==> config.mk <==
export PLATFORM = ihp-sg13g2
export DESIGN_NAME = button_debouncer_flat
export DESIGN_NICKNAME = d
export VERILOG_FILES = /design/src/rtl/debounce_pkg.sv /design/src/rtl/button_debouncer_if.sv /design/src/rtl/sync_chain.sv /design/src/rtl/button_debouncer.sv /design/src/flat_wrapper.sv
export SDC_FILE = /design/constraint.sdc
export NUM_CORES = 1
export LEC_CHECK = 0
export BUFFER_PORTS_ARGS = -buffer_cell sg13g2_buf_4
export CAP_MARGIN = 25
export CORE_MARGIN = 30
export CORE_UTILIZATION = 45
export DETAILED_ROUTE_END_ITERATION = 8
export GPL_TIMING_DRIVEN = 1
export PLACE_DENSITY = 0.71
export SKIP_LAST_GASP = 1
export SLEW_MARGIN = 0
export SYNTH_ARGS = -nofsm -noshare
export SYNTH_HDL_FRONTEND = slang
export SYNTH_SLANG_ARGS = --single-unit
export TNS_END_PERCENT = 30
==> constraint.sdc <==
create_clock -name clk -period 1.25 [get_ports clk]
set_input_delay 0.0625 -clock clk [delete_from_list [all_inputs] [get_ports clk]]
set_output_delay 0.0625 -clock clk [all_outputs]
set_load 0.1 [all_outputs]
==> src/rtl/debounce_pkg.sv <==
// Shared definitions for the button debouncer: FSM state encoding and
// parameter legality checks.
package debounce_pkg;

  localparam logic [1:0] ST_IDLE_LOW   = 2'd0;
  localparam logic [1:0] ST_CHECK_HIGH = 2'd1;
  localparam logic [1:0] ST_IDLE_HIGH  = 2'd2;
  localparam logic [1:0] ST_CHECK_LOW  = 2'd3;

  typedef enum logic [1:0] {
    IDLE_LOW   = ST_IDLE_LOW,
    CHECK_HIGH = ST_CHECK_HIGH,
    IDLE_HIGH  = ST_IDLE_HIGH,
    CHECK_LOW  = ST_CHECK_LOW
  } state_t;

  localparam int MIN_DEBOUNCE_CYCLES = 2;
  localparam int MIN_SYNC_STAGES     = 2;

  // True when both parameters are inside their legal ranges.
  function automatic bit params_legal(input int debounce_cycles, input int sync_stages);
    return (debounce_cycles >= MIN_DEBOUNCE_CYCLES) && (sync_stages >= MIN_SYNC_STAGES);
  endfunction

endpackage

==> src/rtl/button_debouncer_if.sv <==
// Button-side signal bundle: raw input towards the debouncer, conditioned
// level, pulses and busy flag back out.
interface button_debouncer_if;
  logic btn_in;
  logic btn_level;
  logic press_pulse;
  logic release_pulse;
  logic busy;

  modport master (
    output btn_in,
    input  btn_level,
    input  press_pulse,
    input  release_pulse,
    input  busy
  );

  modport slave (
    input  btn_in,
    output btn_level,
    output press_pulse,
    output release_pulse,
    output busy
  );
endinterface

==> src/rtl/sync_chain.sv <==
// Multi-flop synchronizer for a single asynchronous input; q is the last stage.
module sync_chain #(
  parameter int STAGES = 2
) (
  input  logic clk,
  input  logic rst,
  input  logic d,
  output logic q
);

  logic [STAGES-1:0] sync_q;
  logic [STAGES-1:0] sync_d;

  // Shift the raw input one stage deeper each cycle.
  always_comb begin
    sync_d = {sync_q[STAGES-2:0], d};
  end

  // Synchronizer flops, cleared by reset.
  always_ff @(posedge clk) begin
    if (rst) sync_q <= '0;
    else     sync_q <= sync_d;
  end

  assign q = sync_q[STAGES-1];

endmodule

==> src/rtl/button_debouncer.sv <==
// Debounces a raw push-button: synchronizes it, times candidate level changes
// and emits a registered level plus one-cycle press/release pulses.
module button_debouncer
  import debounce_pkg::*;
#(
  parameter int DEBOUNCE_CYCLES = 1_000_000,
  parameter int SYNC_STAGES     = 2
) (
  input  logic                clk,
  input  logic                rst,
  button_debouncer_if.slave   bus
);

  localparam int             CNT_W   = $clog2(DEBOUNCE_CYCLES);
  localparam logic [CNT_W-1:0] CNT_MAX = CNT_W'(DEBOUNCE_CYCLES - 1);

  if (!params_legal(DEBOUNCE_CYCLES, SYNC_STAGES)) begin : g_bad_params
    $error("button_debouncer: DEBOUNCE_CYCLES and SYNC_STAGES must both be >= 2");
  end

  logic btn_sync;

  sync_chain #(.STAGES(SYNC_STAGES)) u_sync (
    .clk (clk),
    .rst (rst),
    .d   (bus.btn_in),
    .q   (btn_sync)
  );

  state_t           state_q, state_d;
  logic [CNT_W-1:0] cnt_q, cnt_d;
  logic             level_q, level_d;
  logic             press_q, press_d;
  logic             release_q, release_d;
  logic             busy_q, busy_d;

  // Next-state, timer and output logic; the timer restarts on every state entry.
  always_comb begin
    state_d   = state_q;
    cnt_d     = cnt_q;
    level_d   = level_q;
    press_d   = 1'b0;
    release_d = 1'b0;
    case (state_q)
      IDLE_LOW: begin
        if (btn_sync) begin
          state_d = CHECK_HIGH;
          cnt_d   = '0;
        end
      end
      CHECK_HIGH: begin
        if (!btn_sync) begin
          state_d = IDLE_LOW;
          cnt_d   = '0;
        end else if (cnt_q == CNT_MAX) begin
          state_d = IDLE_HIGH;
          cnt_d   = '0;
          level_d = 1'b1;
          press_d = 1'b1;
        end else begin
          cnt_d = cnt_q + CNT_W'(1);
        end
      end
      IDLE_HIGH: begin
        if (!btn_sync) begin
          state_d = CHECK_LOW;
          cnt_d   = '0;
        end
      end
      CHECK_LOW: begin
        if (btn_sync) begin
          state_d = IDLE_HIGH;
          cnt_d   = '0;
        end else if (cnt_q == CNT_MAX) begin
          state_d   = IDLE_LOW;
          cnt_d     = '0;
          level_d   = 1'b0;
          release_d = 1'b1;
        end else begin
          cnt_d = cnt_q + CNT_W'(1);
        end
      end
      default: begin
        state_d = IDLE_LOW;
        cnt_d   = '0;
      end
    endcase
    busy_d = (state_d == CHECK_HIGH) || (state_d == CHECK_LOW);
  end

  // State, timer and output registers; reset drops any in-flight candidate.
  always_ff @(posedge clk) begin
    if (rst) begin
      state_q   <= IDLE_LOW;
      cnt_q     <= '0;
      level_q   <= 1'b0;
      press_q   <= 1'b0;
      release_q <= 1'b0;
      busy_q    <= 1'b0;
    end else begin
      state_q   <= state_d;
      cnt_q     <= cnt_d;
      level_q   <= level_d;
      press_q   <= press_d;
      release_q <= release_d;
      busy_q    <= busy_d;
    end
  end

  assign bus.btn_level     = level_q;
  assign bus.press_pulse   = press_q;
  assign bus.release_pulse = release_q;
  assign bus.busy          = busy_q;

endmodule

==> src/flat_wrapper.sv <==
// flat-port wrapper written by rule: the top's interface ports become plain ports
module button_debouncer_flat import debounce_pkg::*;
#(
  parameter int DEBOUNCE_CYCLES = 1_000_000,
  parameter int SYNC_STAGES     = 2
)
  (clk, rst, bus_btn_in, bus_btn_level, bus_press_pulse, bus_release_pulse, bus_busy);
  button_debouncer_if bus_i ();
  input  logic clk;
  input  logic rst;
  input wire logic [$bits(bus_i.btn_in)-1:0] bus_btn_in;
  output wire logic [$bits(bus_i.btn_level)-1:0] bus_btn_level;
  output wire logic [$bits(bus_i.press_pulse)-1:0] bus_press_pulse;
  output wire logic [$bits(bus_i.release_pulse)-1:0] bus_release_pulse;
  output wire logic [$bits(bus_i.busy)-1:0] bus_busy;
  assign bus_i.btn_in = bus_btn_in;
  assign bus_btn_level = bus_i.btn_level;
  assign bus_press_pulse = bus_i.press_pulse;
  assign bus_release_pulse = bus_i.release_pulse;
  assign bus_busy = bus_i.busy;
  button_debouncer #(.DEBOUNCE_CYCLES(DEBOUNCE_CYCLES), .SYNC_STAGES(SYNC_STAGES)) u_core (.clk(clk), .rst(rst), .bus(bus_i));
endmodule
==> reports/metrics.csv, run 1 <==
stage;metric;value;unit
outcome;status;finished clean;
detailed_routing;vias per cell;5.848;
yosys;Yosys Warn Count;1;
floorplanning;die area;0.01891;mm2
detailed_routing;Starting DRT DRC Count;87;
floorplanning;core box area;0.005806;mm2
setup_path;WP data required;1.32;ns
pwr;Sequential Power Share;0.744;
global_route;largest net degree at the start of global routing;9;
setup_path;Top delay family on crit path;XOR/XNOR gates;
yosys;post-synth top area cell;dfrbpq_1;
place;Placed Cells;219;
floorplanning;Starting Density;0.4656;
detailed_routing;vias;1386;
yosys;Seq cells post-synth;27;
place;Placer Congestion;0.4568;
yosys;Synth Instances;171;
detailed_routing;wire per inst;19.59;um
sta;pins over their fanout limit;0;
pwr;Gate power share;0.049;
yosys;Seq/Total Area, Yosys;0.4893;
clocking;CTS tree;built;
floorplanning;io pins;7;
detailed_routing;WL final;4.642;mm
clocking;H-Tree Level Count;2;
worst_hold_path;worst hold path class;in2reg;
yosys;Top FF cell, synth;dfrbpq_1;
final_layout;area grow syn2layout;22.89;%
setup_path;crit path buf inv count;1;
setup_path;Setup crit end kind;flop;
pwr;clock share of power;0.208;
setup_path;CP Class;reg2reg;
sta;final period utilization;0.9477;
yosys;Synth top area share;0.4893;
global_route;first-pass GRT wire length;7.444;mm
worst_hold_path;worst hold start;rst;
setup_path;crit path DAT;1.26;ns
final_layout;fraction of layout instances using a drive strength above 1;0.1139;
final_layout;non-filler cells, final;237;
pwr;Int Power;1357;uW
floorplanning;die width;137.5;um
setup_path;Critical Path Source;u_core.u_sync.sync_q[1]$_SDFF_PP0_;
detailed_routing;antenna-violating nets left;0;
global_route;GR Overflow Total;0;
global_route;All-Layer GR Usage;0.03341;
floorplanning;Well Taps;0;
pwr;Switching Share;0.1497;
sta;Final Hold Fails;0;
clocking;worst skew pair latency;0.20;ns
setup_path;CP peak stage delay;0.26;ns
pwr;P_sw;239.0;uW
sta;RSZ-0062 raised after global routing;true;
setup_path;critical path, cell by cell;xor2_1, nand2_2, buf_1, o21ai_1, a22oi_1, nor2_1;
place;PortBufs;6;
global_route;vias in the first global route;1291;
yosys;top cells by area, synth;dfrbpq_1 49%, nand3_1 5.4%, o21ai_1 5.0%;
setup_path;maximum fanout along the worst path;7;
floorplanning;# rows;20;
sta;final count of negative-setup-slack endpoints;0;
yosys;mapped cell area;0.002703;mm2
detailed_routing;drt drc;0;
yosys;Avg Cell Area, Syn;15.81;um2
pwr;peak supply drop;0.003132;V
clocking;CTS Buf Count;5;
place;DP HPWL;3.498;mm
setup_path;slowest CP cell;xor2_1;
yosys;Synth cell types;29;
global_route;initial antenna violation count;0;
setup_path;worst flop-to-flop path startpoint;u_core.u_sync.sync_q[1]$_SDFF_PP0_;
sta;count of final max-slew check failures;0;
final_layout;NumNets Final;241;
pwr;final total power;1596;uW
setup_path;Critical Path Start Type;flop;
pwr;Static Leak;0.1708;uW
detailed_routing;DRT Pass-1 Iters;4;
clocking;Root Driver;buf_4;
flow_run;max-cap viol count;0;
sta;Worst Max-Slew Pin Slew;0.2939;ns
yosys;most common cell in the netlist;dfrbpq_1;
pwr;Cell Pwr Density;480.5;mW/mm2
clocking;Worst-path clk slew;0.05;ns
final_layout;Antenna Cells;0;
yosys;commonest cells in the netlist;27 x dfrbpq_1, 16 x nand3_1, 16 x nor2_1;
floorplanning;Die Y;137.5;um
sta;clk_skew;0.004533;ns
clocking;Sink Count;27;
sta;relative slew slack;0.8828;
sta;highest clock rate;844.1;MHz
sta;min cycle time layout;1.185;ns
clocking;Bufs on Longest Clock Path;2;
sta;final hold slack;0.008302;ns
## per-stage QoR
step	setup TNS (ns)	cell area [um2]	setup slack (ns)	util
floorplan	0	2892	0.01852	-
global placement	0	3108	0.08632	0.5353
detailed placement	-0.01955	3108	-0.01372	0.5353
CTS	0	3226	0.02411	0.5556
global route	-0.01445	3322	-0.01445	0.5722
finish	0	3322	0.06536	0.5722
## cells by family after synthesis
logic type / Yosys count / synth area share
buf+inv: 16 / 0.03759
simple gates: 84 / 0.2987
xor+xnor: 4 / 0.02148
compound gates: 36 / 0.1301
other cells: 1 / 0.002685
mux: 3 / 0.02014
flops: 27 / 0.4893
## power groups by stage
stage | logic [uW] | registers [uW] | clock network (uW)
after floorplan | 37.6 | 1210 | 0
after global placement | 70.9 | 1200 | 0
after detailed placement | 73.0 | 1200 | 0
after CTS | 75.1 | 1190 | 346
after global routing | 85.9 | 1190 | 382
final | 77.4 | 1190 | 331
## placed cells by master, fill, tap and decap left out, drive strengths merged
| master | netlist | final |
|---|---|---|
| a21o | 3 | 3 |
| a21oi | 13 | 13 |
| a22oi | 5 | 5 |
| and2 | 4 | 4 |
| and3 | 1 | 1 |
| buf | 6 | 44 |
| dfrbpq | 27 | 27 |
| dlygate4sd3 | 0 | 1 |
| inv | 10 | 11 |
| mux2 | 3 | 3 |
| nand2 | 13 | 13 |
| nand2b | 4 | 4 |
| nand3 | 16 | 16 |
| nand3b | 2 | 2 |
| nand4 | 12 | 12 |
| nor2 | 16 | 16 |
| nor2b | 4 | 4 |
| nor3 | 5 | 5 |
| nor4 | 4 | 4 |
| o21ai | 15 | 15 |
| or2 | 1 | 1 |
| or4 | 2 | 2 |
| tiehi | 1 | 27 |
| xnor2 | 1 | 1 |
| xor2 | 3 | 3 |
## sequential cells by signal (all words and copies together) (netlist names)
signal                    flops
u_core.bus.press_pulse        1
u_core.state_q                2
u_core.bus.btn_level          1
u_core.bus.release_pulse      1
u_core.u_sync.sync_q          2
u_core.cnt_q                 20
## area by class of cell
class,count,area (um2)
multi-input cells,127,1274
flip-flops and latches,27,1325
repair buffers,40,395.5
tie cells,27,196.0
clock buffers,5,72.58
inverters,10,54.43
fillers,306,2484
clock inverters,1,5.443
## per-layer routing
metal | GRT usage | share of wire | vias to the layer above | wire length (um)
Metal4 | 0 | 0.033 | 0 | 151
Metal3 | 0.04798 | 0.37 | 31 | 1712
Metal2 | 0.09061 | 0.60 | 618 | 2778
Metal1 | - | - | 737 | -
Metal5 | 0 | 0 | - | 0
## final timing paths
kind | endpoint | slack [ns] | depth (start not counted)
worst max-delay path | u_core.cnt_q[7]$_SDFFE_PP0P_ | 0.07 | 6
worst min-delay path | u_core.bus.btn_level$_SDFFE_PP0P_ | 0.008 | 2
worst max register to register | u_core.cnt_q[7]$_SDFFE_PP0P_ | 0.07 | 6
worst min register to register | u_core.u_sync.sync_q[1]$_SDFF_PP0_ | 0.27 | 1
## repair_timing
action / in CTS / in global routing
resized for setup: 0 / 4
hold buffers: 1 / 0
pin swaps: 1 / 6
hold endpoints to repair: 1 / 0
setup buffers: 1 / 10
endpoints found under the setup margin: 3 / 15
Note: power is estimated with default switching activity, not from simulation.
==> inputs of run 2 (changes only) <==
--- a/config.mk
+++ b/config.mk
@@ -11,7 +11,7 @@
 export CORE_UTILIZATION = 45
 export DETAILED_ROUTE_END_ITERATION = 8
 export GPL_TIMING_DRIVEN = 1
-export PLACE_DENSITY = 0.71
+export PLACE_DENSITY = 0.68
 export SKIP_LAST_GASP = 1
 export SLEW_MARGIN = 0
 export SYNTH_ARGS = -nofsm -noshare
==> constraint.sdc (replaced) <==
create_clock -name clk -period 1.45 [get_ports clk]
set_input_delay 0.0725 -clock clk [delete_from_list [all_inputs] [get_ports clk]]
set_output_delay 0.0725 -clock clk [all_outputs]
set_load 0.1 [all_outputs]
==> reports/metrics.csv, run 2 (same netlist as run 1, synthesis figures left out) <==
stage;metric;value;unit
detailed_routing;Starting DRT DRC Count;71;
detailed_routing;WL final;4.357;mm
sta;RSZ-0062 raised after global routing;false;
final_layout;Largest register FFs;20;
worst_hold_path;worst hold path class;in2reg;
sta;relative slew slack;0.8733;
setup_path;Critical Path Start Type;flop;
detailed_routing;drt drc;0;
setup_path;slowest CP cell;nand4_1;
final_layout;NumNets Final;222;
pwr;Cell Pwr Density;436.1;mW/mm2
final_layout;post-route cell area;0.003128;mm2
final_layout;non-filler cells, final;218;
sta;min cycle time layout;1.338;ns
global_route;initial antenna violation count;0;
flow_run;max-cap viol count;0;
global_route;largest net degree at the start of global routing;9;
place;PortBufs;6;
floorplanning;core box area;0.005806;mm2
place;DP HPWL;3.451;mm
setup_path;crit path DAT;1.41;ns
sta;pins over their fanout limit;0;
setup_path;critical path, cell by cell;nand3_1, nor4_2, nand4_1, mux2_1, nor2b_1;
final_layout;FILL cells;326;
place;Placed Cells;207;
setup_path;crit path buf inv count;0;
detailed_routing;vias;1282;
final_layout;Antenna Cells;0;
sta;Final Hold Fails;0;
global_route;first-pass GRT wire length;7.336;mm
floorplanning;Die Y;137.5;um
setup_path;maximum fanout along the worst path;5;
global_route;All-Layer GR Usage;0.03259;
final_layout;most frequent cells in the layout;27 x dfrbpq_1, 27 x tiehi, 16 x nor2_1, 16 x nand3_1, 15 x o21ai_1;
floorplanning;die area;0.01891;mm2
detailed_routing;antenna-violating nets left;0;
clocking;H-Tree Level Count;2;
clocking;Root Driver;buf_4;
setup_path;WP data required;1.52;ns
detailed_routing;DRT Pass-1 Iters;4;
sta;setup TNS;0;ns
clocking;Bufs on Longest Clock Path;2;
sta;clk_skew;0.004801;ns
floorplanning;# rows;20;
global_route;vias in the first global route;1251;
sta;final period utilization;0.9231;
clocking;CTS Buf Count;5;
setup_path;Top delay family on crit path;simple AND/OR/NAND/NOR gates;
setup_path;CP peak stage delay;0.32;ns
floorplanning;die width;137.5;um
setup_path;Setup crit end kind;flop;
sta;Worst Max-Slew Pin Slew;0.3176;ns
floorplanning;Well Taps;0;
clocking;# resized after CTS;0;
clocking;Worst-path clk slew;0.05;ns
detailed_routing;wire per inst;19.99;um
pwr;Static Leak;0.1789;uW
final_layout;fraction of layout instances using a drive strength above 1;0.09174;
detailed_routing;vias per cell;5.881;
floorplanning;io pins;7;
clocking;worst skew pair latency;0.20;ns
sta;count of final max-slew check failures;0;
place;Post-DP Area;0.003005;mm2
sta;final hold slack;0.02296;ns
global_route;GR Overflow Total;0;
clocking;CTS tree;built;
sta;final count of negative-setup-slack endpoints;0;
clocking;Sink Count;27;
place;Placer Congestion;0.4642;
sta;highest clock rate;747.1;MHz
final_layout;Top reg by flops;u_core.cnt_q;
setup_path;CP Class;reg2reg;
floorplanning;Starting Density;0.4656;
final_layout;area grow syn2layout;15.70;%
outcome;status;finished clean;
pwr;peak supply drop;0.004008;V
final_layout;top flop regs;u_core.cnt_q: 20 flops, u_core.state_q: 2 flops, u_core.u_sync.sync_q: 2 flops;
==> run 2: cell types whose count changed in the layout (fill, tap and decap cells not counted), sizes merged <==
cell         before  now
buf              44   26
dlygate4sd3       1    0
==> run 2: final timing paths <==
kind	start	end	slack, ns	cells past startpoint
setup / recovery	u_core.cnt_q[17]$_SDFFE_PP0P_	u_core.state_q[1]$_SDFF_PP0_	0.11	5
hold / removal	bus_btn_in	u_core.u_sync.sync_q[0]$_SDFF_PP0_	0.02	2
setup reg to reg	u_core.cnt_q[17]$_SDFFE_PP0P_	u_core.state_q[1]$_SDFF_PP0_	0.11	5
hold reg to reg	u_core.u_sync.sync_q[0]$_SDFF_PP0_	u_core.u_sync.sync_q[1]$_SDFF_PP0_	0.26	1
==> run 2: stage by stage <==
step / setup WS (ns) / utilization / power, uW
2_1_floorplan: 0.2185 / - / 1079
3_3_place_gp: 0.1948 / 0.5175 / 1094
3_5_place_dp: 0.09932 / 0.5175 / 1097
4_1_cts: 0.08142 / 0.5309 / 1375
5_1_grt: 0.008803 / 0.5388 / 1407
6_report: 0.1115 / 0.5388 / 1364
==> run 2: layout make-up <==
cell class / instances / area (um2) / area share
timing repair buffer: 21 / 205.0 / 0.06555
inverter: 10 / 54.43 / 0.01740
clock inverter: 1 / 5.443 / 0.001740
tie: 27 / 196.0 / 0.06264
clock buffer: 5 / 72.58 / 0.02320
multi-input combinational: 127 / 1272 / 0.4066
sequential: 27 / 1323 / 0.4229
==> run 2: what timing repair did <==
item | in CTS | in global routing
setup endpoints to repair | 0 | 6
setup buffers | 0 | 5
hold buffers | 0 | 0
==> run 2: worst reg2reg max path, delay by kind of cell (launching register included) <==
| kind | cells | stage delay [ns] |
|---|---|---|
| flops | 1 | 0.23 |
| mux | 1 | 0.20 |
| simple gates | 4 | 0.79 |
==> run 2: power by group <==
part           total (uW)  switching [uW]  internal (uW)
combinational        59.4            41.8           17.6
clock                 281             151            130
sequential           1020            6.77           1020
total                1360             199           1160
==> run 2: layer usage <==
| metal | share of wire | up-vias | track usage | wire, um |
|---|---|---|---|---|
| Metal4 | 0.029 | 0 | 0.0009414 | 125 |
| Metal1 | - | 696 | - | - |
| Metal3 | 0.38 | 19 | 0.04525 | 1654 |
| Metal2 | 0.59 | 567 | 0.08943 | 2577 |
| Metal5 | 0 | - | 0 | 0 |
==> inputs of run 3 (changes only) <==
--- a/config.mk
+++ b/config.mk
@@ -5,6 +5,7 @@
 export SDC_FILE = /design/constraint.sdc
 export NUM_CORES = 1
 export LEC_CHECK = 0
+export ABC_AREA = 1
 export BUFFER_PORTS_ARGS = -buffer_cell sg13g2_buf_4
 export CAP_MARGIN = 25
 export CORE_MARGIN = 30
==> reports/metrics.csv, run 3 <==
stage;metric;value;unit
sta;count of final max-slew check failures;0;
yosys;Top FF cell, synth;dfrbpq_1;
place;DP HPWL;3.176;mm
flow_run;max-cap viol count;0;
detailed_routing;drt drc;0;
detailed_routing;Starting DRT DRC Count;58;
clocking;CTS Buf Count;5;
worst_hold_path;hold depth;2;
floorplanning;Well Taps;0;
yosys;Synth top area share;0.5141;
final_layout;post-route cell area;0.003068;mm2
sta;pins over their fanout limit;0;
floorplanning;core box area;0.005412;mm2
final_layout;Largest register FFs;20;
global_route;vias in the first global route;1267;
place;Placer Congestion;0.4608;
outcome;violated checks;setup timing;
global_route;first-pass GRT wire length;6.840;mm
place;PortBufs;6;
setup_path;slowest CP cell;dfrbpq_1;
yosys;Seq/Total Area, Yosys;0.5141;
clocking;H-Tree Level Count;2;
detailed_routing;wire per inst;17.54;um
setup_path;WP data required;1.53;ns
final_layout;most frequent cells in the layout;33 x inv_1, 32 x nand2_1, 27 x tiehi;
yosys;largest family of logic cells by synthesized area;simple AND/OR/NAND/NOR gates;
sta;RSZ-0062 raised after global routing;true;
global_route;initial antenna violation count;0;
yosys;Synth Instances;179;
yosys;post-synth top area cell;dfrbpq_1;
yosys;post-synthesis mux area share;0;
pwr;peak supply drop;0.005353;V
final_layout;most common cell after layout, fill and taps aside;inv_1;
pwr;Cell Pwr Density;433.6;mW/mm2
sta;final count of negative-setup-slack endpoints;5;
sta;Final Hold Fails;0;
place;Post-DP Area;0.002959;mm2
pwr;Static Leak;0.1557;uW
clocking;Bufs on Longest Clock Path;2;
global_route;GR Overflow Total;0;
setup_path;worst-case reg-to-reg path depth;12;
yosys;Yosys Warn Count;1;
global_route;largest net degree at the start of global routing;9;
yosys;simple-gate share of the synthesized area;0.2680;
sta;Worst Max-Slew Pin Slew;0.2153;ns
setup_path;CP peak stage delay;0.19;ns
global_route;All-Layer GR Usage;0.03215;
yosys;Synth cell types;21;
floorplanning;Starting Density;0.4754;
yosys;Seq cells post-synth;27;
global_route;Metal3 Resource Use GR;0.05245;
yosys;top cells by area, synth;dfrbpq_1 51%, nand2_1 9.3%, inv_1 7.2%;
setup_path;reg2reg setup slack;-0.11;ns
final_layout;register area;0.001326;mm2
sta;relative slew slack;0.9141;
sta;final worst slack;-0.1090;ns
floorplanning;die width;135.6;um
setup_path;CP dominant cell by count;nor3_2;
final_layout;non-filler cells, final;234;
sta;clk_skew;0.004570;ns
floorplanning;Die Y;135.6;um
detailed_routing;WL final;4.104;mm
setup_path;critical path, cell by cell;inv_1, nor3_2, nand4_1, nor3_2, nand3_1, nor3_2, nand3_1, buf_2, nor2_2, nand2_2, o21ai_1, and3_1;
outcome;status;complete, but fails checks;
global_route;Metal2 Use GR;0.07902;
setup_path;crit path DAT;1.64;ns
yosys;commonest cells in the netlist;34 x inv_1, 33 x nand2_1, 27 x dfrbpq_1;
detailed_routing;vias per cell;5.487;
setup_path;maximum fanout along the worst path;2;
floorplanning;die area;0.01839;mm2
clocking;Sink Count;27;
sta;min cycle time layout;1.559;ns
clocking;worst skew pair latency;0.19;ns
clocking;Root Driver;buf_4;
final_layout;Antenna Cells;0;
final_layout;fraction of layout instances using a drive strength above 1;0.1068;
final_layout;Top reg by flops;u_core.cnt_q;
final_layout;NumNets Final;238;
sta;final period utilization;1.075;
detailed_routing;DRT Pass-1 Iters;4;
final_layout;top flop regs;u_core.cnt_q: 20 flops, u_core.state_q: 2 flops, u_core.u_sync.sync_q: 2 flops;
yosys;mapped cell area;0.002573;mm2
detailed_routing;antenna-violating nets left;0;
global_route;gr busiest metal;Metal2;
clocking;CTS tree;built;
detailed_routing;vias;1284;
setup_path;Setup crit end kind;flop;
global_route;Metal4 layer usage reported by global route;0;
place;Placed Cells;226;
yosys;most common cell in the netlist;inv_1;
floorplanning;# rows;19;
yosys;post-synthesis compound-gate area fraction;0.1262;
final_layout;Multi-input gate area;0.001036;mm2
yosys;Avg Cell Area, Syn;14.37;um2
floorplanning;io pins;7;
final_layout;area grow syn2layout;19.25;%
yosys;xor/xnor share of the synthesized area;0.005642;
clocking;Worst-path clk slew;0.05;ns
sta;highest clock rate;641.5;MHz
setup_path;CP Class;reg2reg;
setup_path;Critical Path Start Type;flop;
final_layout;FILL cells;305;
worst_hold_path;worst hold path class;in2reg;
==> run 3: cell types whose count changed in the layout (fill, tap and decap cells not counted), sizes merged, moves of 4 or more <==
cell	before	now
a221oi	0	4
nand4	12	5
buf	26	32
and2	4	0
o21ai	15	8
inv	11	35
nand3	16	9
nor3	5	10
nor2	16	12
a21oi	13	19
nand2	13	34
==> run 3: cell type report <==
class,count,share of cell area
clock buffer,5,0.02365
inverter,34,0.06150
multi-input combinational,113,0.3377
tie,27,0.06387
sequential,27,0.4323
clock inverter,1,0.001774
timing repair buffer,27,0.07924
==> run 3: path summary, 6_finish.rpt <==
kind,startpoint,end
worst min register to register,u_core.u_sync.sync_q[0]$_SDFF_PP0_,u_core.u_sync.sync_q[1]$_SDFF_PP0_
worst max-delay path,u_core.cnt_q[3]$_SDFFE_PP0P_,u_core.cnt_q[17]$_SDFFE_PP0P_
worst max register to register,u_core.cnt_q[3]$_SDFFE_PP0P_,u_core.cnt_q[17]$_SDFFE_PP0P_
worst min-delay path,rst,u_core.u_sync.sync_q[1]$_SDFF_PP0_
==> run 3: kinds of logic (layout without fill, tap and decap cells) <==
family / after synthesis / after routing
AOI/OAI and AO/OA: 33 / 33
xor gates and xnor gates: 1 / 1
buffers and inverters: 38 / 67
DFF: 27 / 27
other: 1 / 27
and+or+nand+nor: 79 / 79
==> run 3: through the flow <==
| stage | total power [uW] | worst slack (ns) | hold WS (ns) | util | TNS (ns) |
|---|---|---|---|---|---|
| after detailed placement | 1058 | -0.07456 | 0.2207 | 0.5468 | -0.1435 |
| after CTS | 1346 | -0.07864 | 0.01108 | 0.5625 | -0.2649 |
| after floorplan | 1047 | -0.1844 | 0.1626 | - | -0.6819 |
| final | 1330 | -0.1090 | 0.01913 | 0.5669 | -0.4412 |
| after global routing | 1369 | -0.2635 | 0.01058 | 0.5669 | -1.508 |
| after global placement | 1057 | -0.01706 | 0.2155 | 0.5468 | -0.01706 |
==> run 3: timing repair <==
action | 4_1_cts | 5_1_grt
pin swaps | 1 | 5
hold buffers | 0 | 0
setup buffers | 1 | 1
resized for setup | 0 | 7
gates cloned | 0 | 0
endpoints found under the setup margin | 4 | 10
==> run 3: per-layer routing <==
layer / share of wire / routed length (um)
Metal2: 0.52 / 2153
Metal5: 0 / 0
Metal4: 0.053 / 218
Metal3: 0.42 / 1732
==> run 3: where the power goes <==
part / internal, uW / switching [uW]
registers: 1010 / 1.29
clock network: 130 / 156
logic: 8.47 / 27.9
==> run 3: worst max-delay path: cells and delay by family (launching register included) <==
kind | cells | cell delay [ns]
flip-flops | 1 | 0.19
AND/OR/NAND/NOR | 9 | 1.02
buffers and inverters | 2 | 0.16
AO/OA/AOI/OAI | 1 | 0.08
